===== config.mk =====
export PLATFORM = asap7
export DESIGN_NAME = bincounter
export DESIGN_NICKNAME = d
export VERILOG_FILES = /design/src/rtl/bincounter.sv
export SDC_FILE = /design/constraint.sdc
export NUM_CORES = 1
export LEC_CHECK = 0
export BUFFER_PORTS_ARGS = -buffer_cell BUFx4_ASAP7_75t_R
export CAP_MARGIN = 20
export CORE_AREA = 2.5 2.5 6.6 6.8
export CORNER = TC
export DETAILED_ROUTE_END_ITERATION = 16
export DIE_AREA = 0 0 9.1 9.3
export PLACE_DENSITY_LB_ADDON = 0.3
export SLEW_MARGIN = 15
export SYNTH_ARGS = -nofsm -noshare
export SYNTH_HDL_FRONTEND = slang
export SYNTH_SLANG_ARGS = --single-unit

===== constraint.sdc =====
# times in ps, capacitances in fF
create_clock -name pin2 -period 380 [get_ports pin2]
set_clock_uncertainty 20 [all_clocks]
set_input_delay 19 -clock pin2 [delete_from_list [all_inputs] [get_ports pin2]]
set_output_delay 19 -clock pin2 [all_outputs]
set_load 2 [all_outputs]

===== src/rtl/bincounter.sv =====
// rtl/bincounter.sv - 74161 4-bit synchronous binary counter, async clear, sync load
module bincounter (
  input  logic pin1,
  input  logic pin2,
  input  logic pin3,
  input  logic pin4,
  input  logic pin5,
  input  logic pin6,
  input  logic pin7,
  input  logic pin8,
  input  logic pin9,
  input  logic pin10,
  output logic pin11,
  output logic pin12,
  output logic pin13,
  output logic pin14,
  output logic pin15,
  input  logic pin16
);
  localparam int unsigned WIDTH = 4;
  localparam logic [WIDTH-1:0] TERM = 4'hF;

  logic [WIDTH-1:0] count;
  logic             unused_pins;

  // Clear beats load, load beats count; load ignores ENP/ENT
  always_ff @(posedge pin2 or negedge pin1) begin
    if (!pin1) begin
      count <= '0;
    end else if (!pin9) begin
      count <= {pin6, pin5, pin4, pin3};
    end else if (pin7 && pin10) begin
      count <= count + 1'b1;
    end
  end

  assign {pin11, pin12, pin13, pin14} = count;
  assign pin15 = pin10 && (count == TERM);

  // Supply pins exist only for pin accuracy
  assign unused_pins = pin8 ^ pin16;
endmodule


* Word-level counts from Yosys, hierarchy flattened
Cells that the tools add are included.
** Operators by class
- $add $sub $neg :: 1
- Multiply operators :: 0
- Div/mod/pow operators :: 0
- $lt $le $gt $ge :: 0
- Equal/unequal tests :: 2
- Shift-type cells :: 0
- Multiplexer cells :: 2
- Bitwise gates (word level) :: 0
- Reduce and logical (&&, ||, !) cells :: 2
** Operators with widths (count)
- 2-to-1 mux 4 bit :: 2
- adder 4 x 1 -> 4 bit, second input constant :: 1
- == test 4 bit, second input constant :: 1
- logical AND 1 bit :: 2
- != test 2 x 1 -> 1 bit, second input constant :: 1
** Word-level totals
- Flip-flop bits (word level) :: 4
- Latch bits :: 0
- Bits in writable memories :: 0
- ROM bits :: 0
- Bits of input ports :: 11
- Memories :: 0

* Longest topological paths before layout
Gate-level depths: netlist of run 1.
- Depth in word-level cells :: 3
- Mapped depth :: 3

* Least setup slack after synthesis of run 1
Ideal clock, no wire load.
- Kind :: reg-to-output
- From :: reg count[0]
- To :: out pin15
- Arrival time :: 157.4 ps
- Path slack :: 183.6 ps
- Cell stages (with the launch flop) :: 4
- Path buffers :: 0
- Path through :: DFFASRHQNx1 OR3x1 OR3x1 INVx1
** Between the ends
- Longest elaborated chain between the ends :: 2
** RTL lines
- from (decl) :: line 23 : logic [WIDTH-1:0] count;
- from (signal assigned) :: line 31 : count <= {pin6, pin5, pin4, pin3};
- from (signal assigned) :: line 33 : count <= count + 1'b1;
- == test 4 bit :: line 38 : assign pin15 = pin10 && (count == TERM);
- logical AND 1 bit :: line 38
- to (decl) :: line 17 : output logic pin15,
Every way passes these cells.

* Worst setup path after layout of run 1
- From :: reg count[1]
- To :: out pin15
Same word-level chain as after synthesis.

==> reports/results.txt, run 1 <==
Register area share after synthesis = 38.2%
Fmax = 3870 MHz
TritonCTS clock tree = built
Area of the multi-input gates = 2.06 µm²
Die area = 84.6 µm²
Final Max Slew Viols = 0
Fin. Hold Viols = 0
Pwr per Cell Area = 5780 nW/µm²
Total gr overflow = 0
H-tree levels = 1
CP Data Arrival Time = 220 ps
Share of cells above drive strength 1 = 57.4%
Leading area contributor after synthesis = DFFASRHQNx1
Antenna cells = 0
Number of port buffers = 13
CP cell instances = OR3x1, OR3x1, INVx1, BUFx4
Post-synthesis cell count = 31
Highest net fanout along the worst path = 4
Clock sink count = 4
Starting Density = 24.2%
Clock Path Buffers = 2
WL per Instance = 1.19 µm
Final critical-path required period = 259 ps
WL M3 = 45 µm
WP data required = 341 ps
Syn Area/Cell = 0.128 µm²
Layout overhead on the synthesized area = 71.7%
Final HPWL DP = 90.2 µm
Yosys warning count = 1
CTS root buf = BUFx2
WL final = 100 µm
First-pass GRT wire length = 165 µm
Chip height = 9.30 µm
# rows = 15
Actual slew at the worst max-slew pin = 53.1 ps
Die X = 9.10 µm
Total core area = 16.4 µm²
Leading post-synthesis cells by cell area = DFFASRHQNx1, AND2x2, OR3x1, AO31x2, INVx1
Post-cts sizing count = 0
Syn Std Cell Area = 3.97 µm²
CP Buf/Inv Count = 2
CTS Buf Count = 3
M4 routed WL = 5 µm
1st-iter DRT viols = 1
Biggest regs = count x4
Flops & latches, synth = 4
Startpoint Class = flip-flop
Max reg flops = 4
Post-route ant nets = 0
DR vias = 349
Seq. cell area = 1.52 µm²
Top-Level Pins = 16
Tcrit/Tclk final = 68.1%
Via density = 4.15
Total track usage = 1.66%
Clock Latency Late Sink = 34 ps
Largest net degree at the start of global routing = 8
DR pass1 iterations = 2
Unrepaired setup endpoints after global routing = false
Status = complete, no violations
CP Capture Type = output port
Post-synth cell types = 16
Filler cell count = 90
Maximum capacitance violations = 0
Commonest non-fill, non-tap cell in the layout = BUFx4
DR DRC count = 0
Vias in the first global route = 361
Clock transition at path regs = 9 ps
Worst VDD drop = 1.41 mV
WL M2 = 28 µm
Layout Nets = 67
CP delay by family, top = simple AND/OR/NAND/NOR gates
Utilization after layout = 41.5%
Post-route setup TNS = 0 ps
GP Congestion = 0.432
Commonest non-fill, non-tap cells in the layout = BUFx4, BUFx2, INVx1, OR3x1, AND2x2
Crit Path Category = flip-flop to output port
Leak pwr = 4.76 nW
Top reg by flops = count
Min-delay worst type = input port to flip-flop
Max incr delay on CP = 75 ps
CP most frequent cell = OR3x1
CP max-delay cell = DFFASRHQNx1
Slew HR = 83.4%
Setup violators final = 0
Yosys top cell area share = 38.2%
==> per-layer routing <==
metal  global-route usage, %  vias up  share of wire (%)
M6                         0        0                  0
M1                         -      146                  -
M4                     0.347       18                5.0
M7                         0        -                  0
M3                      3.00       22                 45
M2                      2.60      163                 28
M5                      2.29        0                 20
==> worst reg2reg max path: stages (launching register included) <==
cell and delay (ps):
DFFASRHQNx1 75, OR3x1 45, OR3x1 34, AO31x2 20
==> where the power goes <==
part	leakage [nW]	switching (mW)	total, mW	internal, mW
combinational	3.86	0.00513	0.0132	0.00809
clock	0.205	0.00462	0.0125	0.00792
sequential	0.696	0.00199	0.0136	0.0116
==> per-stage QoR <==
stage / cells / total power, mW / instance area [µm²] / hold slack (ps) / setup WS, ps
after floorplan: 34 / 0.0203 / 4.10 / -22.2 / 184
after global placement: 77 / 0.0264 / 6.30 / -2.13 / 159
after detailed placement: 77 / 0.0265 / 6.30 / -2.12 / 159
after CTS: 84 / 0.0399 / 6.81 / 3.34 / 121
after global routing: 84 / 0.0417 / 6.81 / 1.41 / 112
final: 84 / 0.0394 / 6.81 / 3.81 / 121
==> layout make-up <==
class,instances,share of cell area [%]
timing repair buffer,17,23.8
sequential,4,22.3
clock buffer,3,3.21
inverter,7,5.14
multi-input combinational,19,30.2
tap,30,12.8
tie,4,2.57
==> worst paths after layout <==
kind	startpoint	endpoint	slack [ps]	cells past startpoint
min in group asynchronous	pin1	count[0]	10	4
worst min register to register	count[3]	count[3]	65	2
max in group asynchronous	pin1	count[1]	315	4
worst max register to register	count[0]	count[3]	180	3
worst min-delay path	pin5	count[2]	4	2
worst max-delay path	count[1]	pin15	121	4
==> cells by family after synthesis <==
family	Yosys count	share of synthesized area (%)
xor+xnor	1	4.04
other cells	1	1.10
compound gates	5	18.0
simple gates	13	29.8
flops	4	38.2
buf+inv	7	8.82
==> cells in the mapped netlist <==
cell and number:
AND2x2 5, AND4x1 1, AND5x1 1, AO21x1 1
AO221x2 1, AO31x2 1, DFFASRHQNx1 4, INVx1 5
INVx2 1, INVx3 1, NAND2x1 1, OA211x2 1
OAI21x1 1, OR3x1 5, TIEHIx1 1, XNOR2x2 1
==> what timing repair did <==
| action | 4_1_cts | 5_1_grt |
|---|---|---|
| endpoints found under the hold margin | 5 | 0 |
| endpoints found under the setup margin | 0 | 0 |
| setup buffers | 0 | 0 |
| hold buffers | 4 | 0 |
Note: power is estimated with default switching activity, not from simulation.
==> run 2, diff against run 1 <==
Settings changed: ABC_AREA set to 1.
Clock period 380 ps to 220 ps, I/O delays scaled along.
==> run 2 against run 1 <==
  * Core utilization up 4.5 points
  * Via count is 6.3% higher
  * Die area stayed put
  * Synthesized cell count rose by 19%
  * Count of clock-buffer cells in the layout is the same
  * Combinational power rose to 2.6 times the previous value
  * Critical path depth decreased by 1
  * Register-to-register slack got worse by 160 ps
  * Worst setup slack worse by 110 ps
  * Critical endpoint unchanged
  * Largest cell class unchanged
  * Largest power group is now combinational cells
==> reports/results.txt, run 2 <==
Status = complete, no violations
Chip height = 9.30 µm (unchanged)
Layout overhead on the synthesized area = 63.9%
Total core area = 16.4 µm² (unchanged)
Max incr delay on CP = 68 ps (-6 ps)
Antenna cells = 0 (unchanged)
Utilization after layout = 46.0% (+4.5 points)
Flops & latches, synth = 4 (unchanged)
Worst VDD drop = 1.94 mV (+37%)
Yosys top cell area share = 32.9% (-5.3 points)
Fin. Hold Viols = 0 (unchanged)
Pwr per Cell Area = 10500 nW/µm² (+82%)
1st-iter DRT viols = 8 (+7)
Max reg flops = 4 (unchanged)
# rows = 15 (unchanged)
Tcrit/Tclk final = 95.3%
Fmax = 4770 MHz
Leading post-synthesis cells by cell area = DFFASRHQNx1, OAI21x1, AOI21x1, NAND2x1, AND2x2
CP cell instances = NOR2x1, AND4x1, BUFx4
Worst hold slack = 0.462 ps (-3.35 ps)
Synth cell count leaders = INVx1, OAI21x1, AOI21x1, DFFASRHQNx1, NAND2x1
CP Capture Type = output port
Post-synthesis cell count = 37 (+19%)
CTS Buf Count = 3 (unchanged)
CP max-delay cell = DFFASRHQNx1
Post-synth top flop = DFFASRHQNx1
Total track usage = 1.69% (+0.025 points)
CP delay by family, top = flip-flops
WP data required = 189 ps (-152 ps)
Seq. cell area = 1.52 µm² (unchanged)
First-pass GRT wire length = 169 µm (+2.4%)
Final HPWL DP = 91 µm (+0.89%)
Highest net fanout along the worst path = 3 (-1)
TritonCTS clock tree = built
Top reg by flops = count
CP Data Arrival Time = 179 ps (-41 ps)
Min-delay worst type = input port to flip-flop
Async S/R FF share, synth = 100% (unchanged)
Layout Nets = 74 (+10%)
Crit Path Category = flip-flop to output port
Compound-Gate Fraction of Synth Area = 25.0% (+7.0 points)
Number of port buffers = 13 (unchanged)
Post-synth cell types = 16 (unchanged)
DR pass1 iterations = 2 (unchanged)
Final Max Slew Viols = 0 (unchanged)
Die area = 84.6 µm² (unchanged)
Syn Std Cell Area = 4.61 µm² (+16%)
Clock Path Buffers = 2 (unchanged)
Leak pwr = 5.31 nW (+12%)
M4 routed WL = 20 µm (+300%)
Biggest regs = count x4
Starting Density = 28.1% (+3.9 points)
WL final = 100 µm (unchanged)
Simple logic cell fraction of the synthesized area = 28.5% (-1.3 points)
Maximum capacitance violations = 0 (unchanged)
Placed cell count = 83 (+7.8%)
Clock sink count = 4 (unchanged)
Slew HR = 81.9% (-1.5 points)
Unrepaired setup endpoints after global routing = false
WL M3 = 37 µm (-18%)
DR vias = 371 (+6.3%)
Largest net degree at the start of global routing = 6 (-2)
DR DRC count = 0 (unchanged)
Clock transition at path regs = 9 ps (about the same)
Post-Layout Cell Count = 91 (+8.3%)
Via density = 4.08 (-1.9%)
Syn Area/Cell = 0.125 µm² (-2.7%)
Area of the multi-input gates = 2.62 µm² (+28%)
GP Congestion = 0.455 (+5.4%)
Final critical-path required period = 210 ps
CTS root buf = BUFx2
XOR/XNOR Fraction of Synth Area = 3.48% (-0.56 points)
CP Buf/Inv Count = 1 (-1)
Filler cell count = 101 (+12%)
Yosys warning count = 1 (unchanged)
Post-route ant nets = 0 (unchanged)
Commonest non-fill, non-tap cells in the layout = BUFx4, BUFx2, OAI21x1
H-tree levels = 1 (unchanged)
Post-route setup TNS = 0 ps (unchanged)
Share of cells above drive strength 1 = 52.5% (-4.9 points)
Startpoint Class = flip-flop
Vias in the first global route = 391 (+8.3%)
Register area share after synthesis = 32.9% (-5.3 points)
Top-Level Pins = 16 (unchanged)
Setup violators final = 0 (unchanged)
Die X = 9.10 µm (unchanged)
Clock Latency Late Sink = 34 ps (about the same)
Commonest non-fill, non-tap cell in the layout = BUFx4
Main combinational cell family by area after synthesis = simple AND/OR/NAND/NOR gates
WL per Instance = 1.10 µm (-7.7%)
Adder-cell share of the synthesized area = 0% (unchanged)
Leading area contributor after synthesis = DFFASRHQNx1
WL M2 = 33 µm (+18%)
Actual slew at the worst max-slew pin = 58.0 ps (+4.93 ps)
Total gr overflow = 0 (unchanged)
[run 2: cell types whose count changed in the layout (fill, tap and decap cells not counted), sizes merged, moves of 2 or more]
cell   delta
AND2      -2
AOI21     +4
NAND2     +3
NOR2      +3
OAI21     +4
OR3       -5
[run 2: cell type report]
class | count | area share (%)
well taps | 30 | 11.6
tie cells | 4 | 2.32
multi-input cells | 24 | 34.7
inverters | 8 | 5.79
clock buffers | 3 | 2.90
flip-flops and latches | 4 | 20.1
repair buffers | 18 | 22.6
[run 2: worst paths after layout]
| kind | startpoint | to | slack (ps) | cells after the start |
|---|---|---|---|---|
| max in group asynchronous | pin1 | count[0] | 163 | 4 |
| max reg2reg | count[0] | count[3] | 22 | 5 |
| min | pin9 | count[2] | 0.5 | 3 |
| min in group asynchronous | pin1 | count[3] | 2 | 4 |
| max | count[0] | pin15 | 10 | 3 |
| min reg2reg | count[1] | count[1] | 59 | 3 |
[run 2: worst min-delay path: stages]
cell,delay (ps)
BUFx4,26
NAND3x1,18
OAI21x1,11
[run 2: logic make-up (layout without fill, tap and decap cells)]
group                     Yosys count  in the layout
buffers and inverters               8             29
other                               1              4
AOI/OAI and AO/OA                  10             10
xor gates and xnor gates            1              1
and+or+nand+nor                    13             13
DFF                                 4              4
[run 2: repair_timing]
action | in CTS | in global routing
resized for setup | 0 | 1
setup buffers | 1 | 0
hold buffers | 3 | 1
endpoints found under the hold margin | 4 | 1
endpoints found under the setup margin | 1 | 1
pin swaps | 1 | 0
[run 2: per-stage QoR]
stage | power (mW) | area (µm²) | worst slack [ps]
4_1_cts | 0.0800 | 7.46 | 5.94
5_1_grt | 0.0838 | 7.55 | 2.98
2_1_floorplan | 0.0439 | 4.74 | 35.9
6_report | 0.0795 | 7.55 | 10.3
3_5_place_dp | 0.0562 | 6.94 | 25.6
3_3_place_gp | 0.0561 | 6.94 | 25.6
[run 2: where the power goes]
part	internal [mW]	total (mW)	switching, mW
Sequential	0.0212	0.0239	0.00278
Clock	0.0137	0.0217	0.00799
Combinational	0.0173	0.0339	0.0166
Total	0.0522	0.0795	0.0273
[run 2: per-layer routing]
layer | vias to the layer above | track usage (%) | share of wire, %
M6 | 0 | 0 | 0
M4 | 11 | 2.28 | 20
M7 | - | 0 | 0
M1 | 159 | - | -
M3 | 18 | 2.50 | 37
M5 | 0 | 0.956 | 7.0
M2 | 183 | 2.85 | 33
==> run 3, diff against run 2 <==
Clock period 220 ps to 200 ps, I/O delays scaled along.
==> run 3 against run 2 <==
  * Sequential share of layout area is 1.3 points lower
  * Critical path depth unchanged
  * Cell area rose by 6.8%
  * Power grew 17%
  * Routed wire length rose by 6.0%
  * Via count up 7.3%
  * Core utilization up 3.1 points
  * First-iteration DRC count decreased by 88%
  * Worst setup slack worse by 8.5 ps
  * Critical endpoint unchanged
  * Largest cell class unchanged
==> reports/results.txt, run 3 (synthesized netlist as in run 2, its figures left out) <==
PnR worst setup slack = 1.82 ps (-8.47 ps)
Total gr overflow = 0 (unchanged)
Slew HR = 81.9% (about the same)
Biggest regs = count x4
Final HPWL DP = 91.4 µm (+0.44%)
Vias in the first global route = 404 (+3.3%)
Worst hold slack = 0.150 ps (-0.311 ps)
Layout overhead on the synthesized area = 75.0%
Seq. cell area = 1.52 µm² (unchanged)
First-pass GRT wire length = 185 µm (+9.5%)
CTS root buf = BUFx2
Pwr per Cell Area = 11500 nW/µm² (+9.2%)
Maximum capacitance violations = 0 (unchanged)
Critical Path Start = count[1]
Highest net fanout along the worst path = 2 (-1)
Post-place setup slack = 14.8 ps (-10.7 ps)
Capture point of the worst reg-to-reg path = count[3]
WL final = 106 µm (+6.0%)
Die X = 9.10 µm (unchanged)
Placed instance area = 7.03 µm² (+1.3%)
Via density = 4.10 (+0.64%)
TritonCTS clock tree = built
Final critical-path required period = 198 ps
Top-Level Pins = 16 (unchanged)
R2R cell count = 5 (unchanged)
Origin of the critical flop-to-flop path = count[1]
Commonest non-fill, non-tap cells in the layout = BUFx4, BUFx2, OAI21x1, BUFx3
1st-iter DRT viols = 1 (-7)
Total core area = 16.4 µm² (unchanged)
H-tree levels = 1 (unchanged)
Number of port buffers = 13 (unchanged)
Largest net degree at the start of global routing = 6 (unchanged)
Min-delay worst type = input port to flip-flop
DR DRC count = 0 (unchanged)
Placed cell count = 84 (+1.2%)
WL per Instance = 1.09 µm (-0.56%)
Commonest non-fill, non-tap cell in the layout = BUFx4
Fmax = 5050 MHz
DR pass1 iterations = 2 (unchanged)
CTS Buf Count = 3 (unchanged)
Unrepaired setup endpoints after global routing = true
Startpoint Class = flip-flop
Antenna cells = 0 (unchanged)
Clock sink count = 4 (unchanged)
Starting Density = 28.1% (unchanged)
Post-Layout Cell Count = 97 (+6.6%)
CP Capture Point = pin15
Leak pwr = 5.95 nW (+12%)
Tcrit/Tclk final = 99.1%
Final non-filler cell area = 8.06 µm² (+6.8%)
Area of the multi-input gates = 2.62 µm² (unchanged)
Total track usage = 1.80% (+0.11 points)
Post-route setup TNS = 0 ps (unchanged)
Die area = 84.6 µm² (unchanged)
DR vias = 398 (+7.3%)
CP Capture Type = output port
Setup violators final = 0 (unchanged)
Final Max Slew Viols = 0 (unchanged)
Post-route ant nets = 0 (unchanged)
Layout Nets = 80 (+8.1%)
Clock Path Buffers = 2 (unchanged)
CP Data Arrival Time = 168 ps (-11 ps)
Chip height = 9.30 µm (unchanged)
# rows = 15 (unchanged)
Crit Path Category = flip-flop to output port
Share of cells above drive strength 1 = 56.7% (+4.3 points)
GP Congestion = 0.457 (+0.44%)
Filler cell count = 102 (+0.99%)
Setup slack, reg-to-reg = 10 ps (-12 ps)
Status = complete, no violations
Fin. Hold Viols = 0 (unchanged)
Clock Latency Late Sink = 34 ps (about the same)
Actual slew at the worst max-slew pin = 58.0 ps (-0.0580 ps)
Clock transition at path regs = 9 ps (about the same)
WP data required = 170 ps (-19 ps)
Top reg by flops = count
Worst VDD drop = 1.87 mV (-3.8%)
Max reg flops = 4 (unchanged)
==> run 3: how the worst min path moves through the flow <==
stage | startpoint | end | depth (start not counted)
5_1_grt | pin5 | count[2] | 4
4_1_cts | pin1 | count[3] | 4
6_report | pin9 | count[0] | 3
2_1_floorplan | pin1 | count[0] | 0
3_3_place_gp | pin1 | count[1] | 1
3_5_place_dp | pin1 | count[0] | 1
==> run 3: through the flow <==
stage | power (mW) | util, %
2_1_floorplan | 0.0482 | -
3_3_place_gp | 0.0629 | 42.8
3_5_place_dp | 0.0630 | 42.8
4_1_cts | 0.0932 | 48.7
5_1_grt | 0.0977 | 49.2
6_report | 0.0927 | 49.2
==> run 3: critical path, stage by stage, from the launching register on <==
cell and delay (ps):
DFFASRHQNx1 62, NOR2x1 19, AND4x1 33, BUFx4f 20
==> run 3: routing by layer <==
| metal | vias up | GRT usage [%] | wire length [µm] |
|---|---|---|---|
| M1 | 171 | - | - |
| M2 | 199 | 2.98 | 33 |
| M3 | 19 | 2.82 | 42 |
| M4 | 9 | 2.43 | 22 |
| M5 | 0 | 0.860 | 7 |
| M6 | 0 | 0 | 0 |
| M7 | - | 0 | 0 |
==> run 3: layout make-up <==
cell class / count / share of cell area, %
Timing Repair Buffer: 24 / 27.5
Multi-Input combinational cell: 24 / 32.5
Tie cell: 4 / 2.17
Sequential cell: 4 / 18.8
Inverter: 8 / 5.42
Tap cell: 30 / 10.8
Clock buffer: 3 / 2.71
==> run 3: what timing repair did <==
item	in CTS	in global routing
pin swaps	2	2
resized for setup	2	0
endpoints found under the setup margin	1	1
hold buffers	5	1
endpoints found under the hold margin	5	1
setup buffers	4	0
==> run 3: report_power, final <==
group	total (mW)	internal, mW	switching (mW)
Sequential	0.0256	0.0233	0.00234
Combinational	0.0431	0.0230	0.0201
Clock	0.0240	0.0150	0.00894
Total	0.0927	0.0613	0.0313
